`src/rtl/hilo_unit_if.sv`:
```
// -----------------------------------------------------------------------------
// hilo_unit_if
// Bundles the signals between the EX/decode stages and the Hi/Lo register unit.
//   MulStart     : EX issues a 64-bit result this cycle
//   ALU64Result  : 64-bit value to commit to {Hi,Lo}
//   MoveHi/Lo    : MTHI / MTLO write strobes
//   MoveData     : 32-bit data for MTHI / MTLO
//   ReadReq      : decode holds an instruction that reads Hi/Lo
//   HiLo         : registered {Hi,Lo}
//   Busy         : a 64-bit result is pending commit
//   Stall        : hold the requesting instruction
// master = pipeline side, slave = hilo_unit.
// -----------------------------------------------------------------------------
interface hilo_unit_if;
    logic        MulStart;
    logic [63:0] ALU64Result;
    logic        MoveHi;
    logic        MoveLo;
    logic [31:0] MoveData;
    logic        ReadReq;
    logic [63:0] HiLo;
    logic        Busy;
    logic        Stall;

    modport master (
        output MulStart, ALU64Result, MoveHi, MoveLo, MoveData, ReadReq,
        input  HiLo, Busy, Stall
    );

    modport slave (
        input  MulStart, ALU64Result, MoveHi, MoveLo, MoveData, ReadReq,
        output HiLo, Busy, Stall
    );
endinterface

```
`src/rtl/hilo_unit.sv`:
```
// -----------------------------------------------------------------------------
// hilo_unit
// Hi/Lo register pair with a fixed-latency commit path for 64-bit results.
// A 64-bit result issued in IDLE is held in a pending register and written to
// {Hi,Lo} exactly MUL_LAT edges after the issue edge. While a result is pending
// any request touching Hi/Lo is stalled and ignored; upstream re-presents it.
// Ports:
//   Clk   : rising-edge clock
//   Reset : synchronous active-high reset
//   bus   : hilo_unit_if.slave (requests in, HiLo/Busy/Stall out)
// Parameter:
//   MUL_LAT : edges from issue to commit, 1..15
// -----------------------------------------------------------------------------
module hilo_unit #(
    parameter int MUL_LAT = 4
) (
    input  logic        Clk,
    input  logic        Reset,
    hilo_unit_if.slave  bus
);

    typedef enum logic {
        IDLE = 1'b0,
        BUSY = 1'b1
    } state_t;

    // Counter starts at MUL_LAT-1 so the commit lands on the MUL_LAT-th edge.
    localparam logic [3:0] CntInit = 4'(MUL_LAT - 1);

    state_t      state_q;
    logic [3:0]  cnt_q;
    logic [63:0] pend_q;
    logic [63:0] hilo_q;

    always_ff @(posedge Clk) begin
        if (Reset) begin
            state_q <= IDLE;
            cnt_q   <= 4'd0;
            pend_q  <= 64'd0;
            hilo_q  <= 64'd0;
        end else begin
            case (state_q)
                IDLE: begin
                    // A 64-bit issue wins; moves in the same cycle are dropped.
                    if (bus.MulStart) begin
                        pend_q  <= bus.ALU64Result;
                        cnt_q   <= CntInit;
                        state_q <= BUSY;
                    end else begin
                        if (bus.MoveHi) hilo_q[63:32] <= bus.MoveData;
                        if (bus.MoveLo) hilo_q[31:0]  <= bus.MoveData;
                    end
                end
                BUSY: begin
                    // Requests are ignored here, including on the commit edge.
                    if (cnt_q != 4'd0) begin
                        cnt_q <= cnt_q - 4'd1;
                    end else begin
                        hilo_q  <= pend_q;
                        state_q <= IDLE;
                    end
                end
                default: state_q <= IDLE;
            endcase
        end
    end

    assign bus.HiLo  = hilo_q;
    assign bus.Busy  = (state_q == BUSY);
    assign bus.Stall = (state_q == BUSY) &
                       (bus.MulStart | bus.MoveHi | bus.MoveLo | bus.ReadReq);

endmodule

```
`src/flat_wrapper.sv`:
```
// flat-port wrapper written by rule: the top's interface ports become plain ports
module hilo_unit_flat 
#(
    parameter int MUL_LAT = 4
)
  (Clk, Reset, bus_MulStart, bus_ALU64Result, bus_MoveHi, bus_MoveLo, bus_MoveData, bus_ReadReq, bus_HiLo, bus_Busy, bus_Stall);
  hilo_unit_if bus_i ();
  input  logic Clk;
  input  logic Reset;
  input wire logic [$bits(bus_i.MulStart)-1:0] bus_MulStart;
  input wire logic [$bits(bus_i.ALU64Result)-1:0] bus_ALU64Result;
  input wire logic [$bits(bus_i.MoveHi)-1:0] bus_MoveHi;
  input wire logic [$bits(bus_i.MoveLo)-1:0] bus_MoveLo;
  input wire logic [$bits(bus_i.MoveData)-1:0] bus_MoveData;
  input wire logic [$bits(bus_i.ReadReq)-1:0] bus_ReadReq;
  output wire logic [$bits(bus_i.HiLo)-1:0] bus_HiLo;
  output wire logic [$bits(bus_i.Busy)-1:0] bus_Busy;
  output wire logic [$bits(bus_i.Stall)-1:0] bus_Stall;
  assign bus_i.MulStart = bus_MulStart;
  assign bus_i.ALU64Result = bus_ALU64Result;
  assign bus_i.MoveHi = bus_MoveHi;
  assign bus_i.MoveLo = bus_MoveLo;
  assign bus_i.MoveData = bus_MoveData;
  assign bus_i.ReadReq = bus_ReadReq;
  assign bus_HiLo = bus_i.HiLo;
  assign bus_Busy = bus_i.Busy;
  assign bus_Stall = bus_i.Stall;
  hilo_unit #(.MUL_LAT(MUL_LAT)) u_core (.Clk(Clk), .Reset(Reset), .bus(bus_i));
endmodule
```
`config.mk`:
```
export PLATFORM = asap7
export DESIGN_NAME = hilo_unit_flat
export DESIGN_NICKNAME = d
export VERILOG_FILES = /design/src/rtl/hilo_unit_if.sv /design/src/rtl/hilo_unit.sv /design/src/flat_wrapper.sv
export SDC_FILE = /design/constraint.sdc
export NUM_CORES = 1
export LEC_CHECK = 0
export ABC_AREA = 1
export BUFFER_PORTS_ARGS = -buffer_cell BUFx3_ASAP7_75t_R
export CAP_MARGIN = 10
export CELL_PAD_IN_SITES_DETAIL_PLACEMENT = 1
export CELL_PAD_IN_SITES_GLOBAL_PLACEMENT = 2
export CORE_AREA = 1 1 13.8 23.4
export CORNER = TC
export DETAILED_ROUTE_END_ITERATION = 7
export DIE_AREA = 0 0 14.8 24.4
export PLACE_DENSITY_LB_ADDON = 0.12
export REMOVE_ABC_BUFFERS = 1
export SLEW_MARGIN = 20
export SYNTH_ARGS = -nofsm -noshare
export SYNTH_HDL_FRONTEND = slang
export SYNTH_SLANG_ARGS = --single-unit
```
`constraint.sdc`:
```
# times in ps, capacitances in fF
create_clock -name Clk -period 290 [get_ports Clk]
set_input_delay 58 -clock Clk [delete_from_list [all_inputs] [get_ports Clk]]
set_output_delay 58 -clock Clk [all_outputs]
set_load 2 [all_outputs]
```
==> run metrics, run 1 <==
CP max stage delay=72 ps; Cell Rows=82; Die X=between 10 and 15 um; CTS tree=built; outcome=finished clean; Slew Limit Fails=0; total core area=around 280 um^2; Internal=around 1300 uW; R2R cell count=6; sequential share of power=between 30% and 40%; Crit. End Element=output port; RSZ-0062 raised after global routing=yes; FMAX=3560 MHz; worst slack, placed=7.50 ps; clk slew on worst S/H paths=12 ps; Final Cycle Share=97.0%; router iterations before antenna repair=4; Gate Count Post-Synth=757; port bufs=167; Initial DRC Count=44; fraction of layout cells with a size suffix above 1=a little under three fifths; Gate power share=25.1%; Switching Share=26.9%; DP HPWL=around 1700 um; FF-to-FF Start=u_core.cnt_q[0]; VDD IR-drop max=4.94 mV; CTS Sinks=~130; Final Hold Fails=0; Antenna Cells=0; first-pass GRT wire length=~3600 um; CTS root buffer=BUFx8; Vias per Instance=6.03; leak pwr=0.109 uW; FF-to-FF setup slack=between 15 and 20 ps; Longest Clk Path Bufs=2; largest net degree at the start of global routing=49; die area=361 um^2; Startpoint Class=flip-flop; average cell area after synthesis=approximately 0.13 um^2; CTS H-tree depth=4; cell depth of the worst setup path=3; # IOs=roughly 170; distinct cell type count after synthesis=23; antenna viol nets, final=0; Post-Syn Area=97.4 um^2; vias=6569; yosys warns=1; CP Max Fanout=16; DIE HEIGHT=24.4 um; nets@finish=1017; Final min period=281 ps; Critical Path Sink=bus_Stall; Routability Congestion=around 0.54; Num CTS Buffers=17; Slew @ Worst Pin=86.8 ps; hold slack=~14 ps; worst skew pair latency=about 79 ps; crit path buf inv count=2; DP Area=114 um^2; final instance area=121 um^2; Critical-path top delay cell=DFFHQNx2; WL M4=161 um; crit path DAT=between 200 and 250 ps; Clock power frac=39.6%; total congestion overflow=0; Crit path max-delay family=flip-flops; Slew HR=approximately 73%; share of synthesized area occupied by flip-flops and latches=approximately two fifths; Pwr Total=1840 uW; DR WL/cell=2.10 um; Sw Pwr=496 uW; power per cell area=around 15000 nW/um^2; Starting Density=between 30 and 40%; final setup vio count=0; # Max-Cap Violations=0; drt total wl=around 2300 um; Required @ worst endpoint=between 200 and 250 ps; crit path launch=u_core.bus.Busy; vias in the first global route=7009; Syn-to-layout area delta=24.8%; Crit Reg-Reg Endpoint=u_core.bus.HiLo[19]; Final WS setup=8.76 ps; GRT Overall Usage=8.13%; TNS Setup=0 ps; worst clock skew=around 6.6 ps; crit-path cells=INVx5 > OA21x2 > BUFx3; # DRC=0; HP Class=in -> reg; M2 wire length=874 um; #FFs+latches synth=133; M3 WL=1160 um; CP Class=reg -> out
[layer usage]
layer  part of all wire, %  GRT usage [%]  vias up
M6                       0              0        0
M2                      38           16.7     3536
M4                     7.0           2.89       78
M1                       -              -     2682
M5                     4.0           3.05        0
M3                      51           16.9      273
M7                       0              0        -
[how the worst min path moves through the flow]
stage                     slack, ps                 from           endpoint  depth (start not counted)
after global placement           67      u_core.cnt_q[1]    u_core.cnt_q[1]                          1
after global routing             11  bus_ALU64Result[22]  u_core.pend_q[22]                          3
after CTS                        12  bus_ALU64Result[54]  u_core.pend_q[54]                          3
final                            14  bus_ALU64Result[50]  u_core.pend_q[50]                          3
after detailed placement         67    u_core.pend_q[32]  u_core.pend_q[32]                          2
after floorplan                  53                Reset    u_core.cnt_q[2]                          1
[cell usage after synthesis (all sizes together)]
library cell | instances | area, um^2
DFFHQN | 133 | 38.8
INV | 132 | 5.83
OA21 | 130 | 13.3
AND2 | 98 | 9.62
NOR2 | 67 | 9.36
OAI21 | 65 | 7.58
AO21 | 64 | 5.60
BUF | 52 | 5.16
NAND2 | 4 | 0.408
OR2 | 3 | 0.262
AOI211 | 2 | 0.350
NAND3 | 2 | 0.583
OR3 | 2 | 0.175
AND5 | 1 | 0.117
AOI21 | 1 | 0.117
XOR2 | 1 | 0.160
[registers in the layout, summed over array words and instances, names as in the netlist]
name / flops
u_core.bus.Busy: 1
u_core.bus.HiLo: 64
u_core.cnt_q: 4
u_core.pend_q: 64
[power groups by stage]
stage / combinational [uW] / clock, uW / sequential [uW]
4_1_cts: 468 / 741 / 653
5_1_grt: 487 / 759 / 655
3_3_place_gp: 462 / 0 / 666
6_report: 462 / 730 / 652
2_1_floorplan: 378 / 0 / 663
3_5_place_dp: 466 / 0 / 666
[cells by family after synthesis]
| group | after synthesis | synth area share, % |
|---|---|---|
| AOI/OAI and AO/OA | 262 | 27.6 |
| buffers and inverters | 184 | 11.3 |
| and+or+nand+nor | 177 | 21.1 |
| DFF | 133 | 39.8 |
| xor gates and xnor gates | 1 | 0.165 |
[cell usage in the layout, fill, tap and decap left out, drive strengths merged, types with 3 or more instances in the layout]
| cell | instances |
|---|---|
| AO21 | 64 |
| OA21 | 130 |
| BUF | 221 |
| INV | 132 |
| AND2 | 98 |
| DFFHQN | 133 |
| NOR2 | 67 |
| OAI21 | 65 |
| NAND2 | 4 |
| OR2 | 3 |
[stage by stage]
step	util, %	std cells
after floorplan	-	705
after global placement	40.5	1057
after detailed placement	40.5	1057
after CTS	43.0	1088
after global routing	43.1	1090
final	43.1	1090
[tightest hold or removal path, stage by stage]
cell and delay [ps]:
BUFx3 13, OA21x2 22, OA21x2 15
[repair_timing]
item                       in CTS  in global routing
hold buffers                    1                  0
hold endpoints to repair        3                  0
setup buffers                   0                  2
setup endpoints to repair       1                 10
pin swaps                       0                  1
gates resized for setup         1                  1
[area by class of cell]
cell class | instances | area (um^2)
tap | 164 | 4.78
sequential | 133 | 38.8
inverter | 132 | 5.89
fill | 1805 | 161
multi-input combinational | 440 | 47.6
clock buffer | 30 | 7.00
timing repair buffer | 191 | 17.4
Note: power is estimated with default switching activity, not from simulation.
==> run 2: changes to the inputs <==
Settings changed: CORE_AREA 1 1 13.8 23.4 to 1.5 1.5 14.3 23.9, DIE_AREA 0 0 14.8 24.4 to 0 0 15.8 25.4, SETUP_SLACK_MARGIN set to 20.0.
==> run metrics, run 2 (synthesis gave the netlist of run 1 again) <==
Antenna Cells=0 (unchanged); CTS Sinks=133 (unchanged); DP Area=114 um^2 (-0.43%); Internal=1370 uW (+1.4%); nets@finish=1020 (+0.29%); Critical Path Sink=u_core.bus.HiLo[29]; VDD IR-drop max=5.65 mV (+14%); Required @ worst endpoint=351 ps (+119 ps); FF-to-FF Start=u_core.bus.Busy; vias=6593 (+0.37%); # Max-Cap Violations=0 (unchanged); final core utilization=43.7% (+0.63 points); CP max stage delay=71 ps (about the same); placed insts=1052 (-0.47%); CTS tree=built; Die X=15.8 um (+6.8%); commonest non-fill, non-tap cells in the layout=176 x BUFx3, 132 x DFFHQNx1, 130 x OA21x2; Crit Reg-Reg Endpoint=u_core.bus.HiLo[29]; worst skew pair latency=79 ps (about the same); Critical-path top delay cell=DFFHQNx2; DR WL/cell=2.20 um (+4.9%); GRT Overall Usage=7.38% (-0.75 points); crit path launch=u_core.bus.Busy; commonest non-fill, non-tap cell in the layout=BUFx3; Cell Rows=82 (unchanged); final instance area=123 um^2 (+1.5%); Num CTS Buffers=17 (unchanged); Slew Limit Fails=0 (unchanged); Longest Clk Path Bufs=2 (unchanged); DIE HEIGHT=25.4 um (+4.1%); post-route insts no fill=1093 (+0.28%); Switching Share=26.7% (-0.18 points); Startpoint Class=flip-flop; port bufs=167 (unchanged); Filler cells=1808 (+0.17%); M3 WL=1180 um (+1.3%); Slew HR=66.0% (-6.8 points); die area=401 um^2 (+11%); vias in the first global route=6868 (-2.0%); crit path DAT=343 ps (+120 ps); final setup vio count=0 (unchanged); Final Cycle Share=97.1% (+0.11 points); router iterations before antenna repair=4 (unchanged); WL M4=201 um (+25%); # IOs=168 (unchanged); Initial DRC Count=21 (-52%); Sw Pwr=499 uW (+0.51%); largest net degree at the start of global routing=43 (-12%); Routability Congestion=0.548 (+1.1%); power per cell area=15100 nW/um^2 (-0.27%); Starting Density=34.5% (unchanged); Vias per Instance=6.03 (about the same); Final Hold Fails=0 (unchanged); Slew @ Worst Pin=109 ps (+21.9 ps); M2 wire length=929 um (+6.3%); CP Class=reg -> reg; Final min period=282 ps (+0.314 ps); Clock power frac=39.2% (-0.4 points); HP Class=in -> reg; crit-path cells=BUFx4f > NAND2x2 > NAND3x2 > BUFx12f > AND2x4 > NOR2x1; Gate power share=25.8% (+0.7 points); FF-to-FF setup slack=8 ps (-7 ps); fraction of layout cells with a size suffix above 1=56.3% (+0.14 points); RSZ-0062 raised after global routing=yes; CTS H-tree depth=4 (unchanged); total core area=282 um^2 (unchanged); sequential share of power=35.0% (-0.4 points); FMAX=3550 MHz (-0.11%); R2R cell count=6 (unchanged); total congestion overflow=0 (unchanged); TNS Setup=0 ps (unchanged); leak pwr=0.112 uW (+3.0%); # DRC=0 (unchanged); worst clock skew=7.23 ps (+0.602 ps); CTS root buffer=BUFx8; Syn-to-layout area delta=26.6%; DP HPWL=1710 um (+2.4%); drt total wl=2410 um (+5.1%); Hold Path Origin=bus_ALU64Result[46]; clk slew on worst S/H paths=12 ps (about the same); Crit. End Element=flip-flop; first-pass GRT wire length=3680 um (+2.0%); outcome=finished clean; CP Max Fanout=42 (+26); antenna viol nets, final=0 (unchanged)
[run 2: cell types whose count changed in the layout (fill, tap and decap cells not counted), moves of 2 or more]
| cell | previous run | this run |
|---|---|---|
| BUFx10 | 4 | 7 |
| BUFx6f | 9 | 7 |
| AND2x4 | 18 | 29 |
| BUFx12f | 0 | 2 |
| BUFx3 | 179 | 176 |
| AND2x2 | 80 | 69 |
[run 2: final cells by class]
type                            count  area [um^2]  share of cell area, %
Tap cell                          164         4.78                   3.88
Sequential cell                   133         38.8                   31.5
Timing Repair inverter              1       0.0875                 0.0710
Timing Repair Buffer              193         18.4                   14.9
Multi-Input combinational cell    440         48.2                   39.1
Clock buffer                       30         7.04                   5.71
Inverter                          132         5.90                   4.79
[run 2: per-layer routing]
metal | vias to the layer above | part of all wire [%] | track usage, %
M4 | 83 | 8.3 | 3.29
M2 | 3525 | 39 | 15.1
M7 | - | 0 | 0
M3 | 298 | 49 | 15.1
M1 | 2687 | - | -
M6 | 0 | 0 | 0
M5 | 0 | 4.2 | 2.56
[run 2: through the flow]
step	total power (uW)	worst slack, ps	hold slack (ps)
finish	1870	8.44	16.8
global route	1920	3.98	12.9
global placement	1130	6.45	66.9
detailed placement	1130	-0.264	67.1
floorplan	1040	-376	52.7
CTS	1870	17.4	12.5
[run 2: critical path: cells and delay by family (launching register included)]
family	cells	cell delay (ps)
flops	1	71
buf+inv	2	59
simple gates	4	100
[run 2: what timing repair did]
item	in CTS	in global routing
pin swaps	0	4
endpoints found under the setup margin	66	83
gates resized for setup	7	26
setup buffers	4	3
cloned	2	1
hold endpoints to repair	3	0
hold buffers	1	0
[run 2: worst min path at each step]
stage / slack (ps) / to / cells after the start
2_1_floorplan: 53 / u_core.cnt_q[2] / 1
3_3_place_gp: 67 / u_core.pend_q[61] / 2
3_5_place_dp: 67 / u_core.pend_q[7] / 2
4_1_cts: 13 / u_core.cnt_q[2] / 3
5_1_grt: 13 / u_core.pend_q[46] / 3
6_report: 17 / u_core.pend_q[46] / 3
[run 2: power by group through the flow]
stage	sequential, uW	clock (uW)	combinational [uW]
CTS	653	744	474
detailed placement	666	0	465
finish	653	731	481
global route	656	761	506
global placement	665	0	461
floorplan	663	0	378
==> run 3: changes to the inputs <==
Settings changed: RECOVER_POWER set to 25.
==> run metrics, run 3 (synthesis gave the netlist of run 1 again) <==
Initial DRC Count=33 (+57%); RSZ-0062 raised after global routing=yes; Startpoint Class=flip-flop; antenna viol nets, final=0 (unchanged); Filler cells=1832 (+1.3%); leak pwr=0.110 uW (-2.1%); VDD IR-drop max=5.65 mV (about the same); Crit. End Element=flip-flop; total congestion overflow=0 (unchanged); Starting Density=34.5% (unchanged); power per cell area=15200 nW/um^2 (about the same); Endpoint, Worst Hold=u_core.pend_q[46]; Cell Rows=82 (unchanged); worst clock skew=7.23 ps (-0.00322 ps); Antenna Cells=0 (unchanged); GRT Overall Usage=7.38% (unchanged); fraction of layout cells with a size suffix above 1=56.3% (unchanged); router iterations before antenna repair=4 (unchanged); CP Max Fanout=42 (unchanged); FF-to-FF setup slack=9 ps (about the same); Hold Path Origin=bus_ALU64Result[46]; Die X=15.8 um (unchanged); outcome=finished clean; Slew Limit Fails=0 (unchanged); DIE HEIGHT=25.4 um (unchanged); Critical-path top delay cell=DFFHQNx2; largest net degree at the start of global routing=43 (unchanged); vias=6562 (-0.47%); drt total wl=2410 um (unchanged); crit path DAT=343 ps (about the same); Syn-to-layout area delta=25.9%; FF-to-FF Start=u_core.bus.Busy; CTS root buffer=BUFx8; Final Hold Fails=0 (unchanged); M2 wire length=940 um (+1.2%); Final Cycle Share=97.0% (about the same); first-pass GRT wire length=3680 um (unchanged); clk slew on worst S/H paths=12 ps (about the same); # IOs=168 (unchanged); CP max stage delay=71 ps (about the same); Worst Hold Depth=3 (unchanged); Slew @ Worst Pin=109 ps (-0.000626 ps); Vias per Instance=6.00 (-0.47%); final setup vio count=0 (unchanged); post-route insts no fill=1093 (unchanged); crit-path cells=INVx6 > BUFx3 > OAI21x1 > NAND3x2 > BUFx12f > OAI21x1 > NOR2x2; WL M4=192 um (-4.5%); Final WS setup=8.62 ps (+0.179 ps); total core area=282 um^2 (unchanged); commonest non-fill, non-tap cells in the layout=132 x DFFHQNx1, 130 x OA21x2, 129 x INVx1; nets@finish=1020 (unchanged); vias in the first global route=6868 (unchanged); worst slack, placed=-0.264 ps (unchanged); # Max-Cap Violations=0 (unchanged); # DRC=0 (unchanged); die area=401 um^2 (unchanged); worst skew pair latency=79 ps (about the same); HP Class=in -> reg; Final min period=281 ps (-0.179 ps); most used cell, CP=OAI21x1; CP Class=reg -> reg; commonest non-fill, non-tap cell in the layout=DFFHQNx1; placed insts=1052 (unchanged); CTS tree=built; DR WL/cell=2.20 um (unchanged); Routability Congestion=0.548 (unchanged); Crit Reg-Reg Endpoint=u_core.bus.HiLo[12]; FMAX=3550 MHz (about the same); CTS H-tree depth=4 (unchanged); DP HPWL=1710 um (unchanged); Num CTS Buffers=17 (unchanged); Longest Clk Path Bufs=2 (unchanged); M3 WL=1180 um (-0.17%); R2R cell count=7 (+1); Slew HR=66.0% (about the same); Required @ worst endpoint=351 ps (about the same); port bufs=167 (unchanged); CTS Sinks=133 (unchanged)
## run 3: final cells by class
type	count	area (um^2)	share of cell area (%)
repair inverters	1	0.0875	0.0714
clock buffers	30	7.04	5.75
inverters	132	5.90	4.82
well taps	164	4.78	3.90
multi-input cells	440	48.2	39.4
repair buffers	193	17.7	14.4
flip-flops and latches	133	38.8	31.7
## run 3: critical path, delay by kind of cell, from the launching register on
| family | cells | cell delay [ps] |
|---|---|---|
| AO/OA/AOI/OAI | 2 | 55 |
| buffers and inverters | 3 | 66 |
| AND/OR/NAND/NOR | 2 | 40 |
| flip-flops | 1 | 71 |
## run 3: per-stage QoR
step / hold WS [ps] / total power [uW] / util (%) / setup TNS (ps) / area (um^2)
2_1_floorplan: 52.7 / 1040 / - / -47926 / 92.2
3_3_place_gp: 66.9 / 1130 / 40.3 / 0 / 114
3_5_place_dp: 67.1 / 1130 / 40.3 / -0.264 / 114
4_1_cts: 12.5 / 1870 / 43.1 / 0 / 122
5_1_grt: 12.9 / 1910 / 43.4 / 0 / 123
6_report: 16.8 / 1860 / 43.4 / 0 / 123
## run 3: routing by layer
layer / vias to the layer above / part of all wire (%) / track usage [%]
M1: 2687 / - / -
M2: 3504 / 39 / 15.1
M3: 286 / 49 / 15.1
M4: 85 / 8.0 / 3.29
M5: 0 / 4.2 / 2.56
M6: 0 / 0 / 0
M7: - / 0 / 0
## run 3: repair_timing
action,CTS,global route
cloned,2,1
setup buffers,4,3
resized for setup,7,26
pin swaps,0,4
endpoints found under the setup margin,66,83
hold buffers,1,0
hold endpoints to repair,3,0
## run 3: power breakdown
part	internal (uW)	total [uW]	switching (uW)
registers	625	653	27.9
clock network	493	732	239
logic	241	472	231
total	1360	1860	498
## run 3: worst max-delay path by stage
stage               startpoint             endpoint  slack, ps  cells past startpoint
3_5_place_dp   u_core.bus.Busy  u_core.bus.HiLo[19]       -0.3                      6
2_1_floorplan            Reset     u_core.pend_q[0]       -376                      3
5_1_grt        u_core.bus.Busy   u_core.bus.HiLo[6]          4                      7
6_report       u_core.bus.Busy  u_core.bus.HiLo[12]          9                      7
4_1_cts        u_core.bus.Busy             bus_Busy         17                      3
3_3_place_gp   u_core.bus.Busy   u_core.bus.HiLo[5]          6                      6
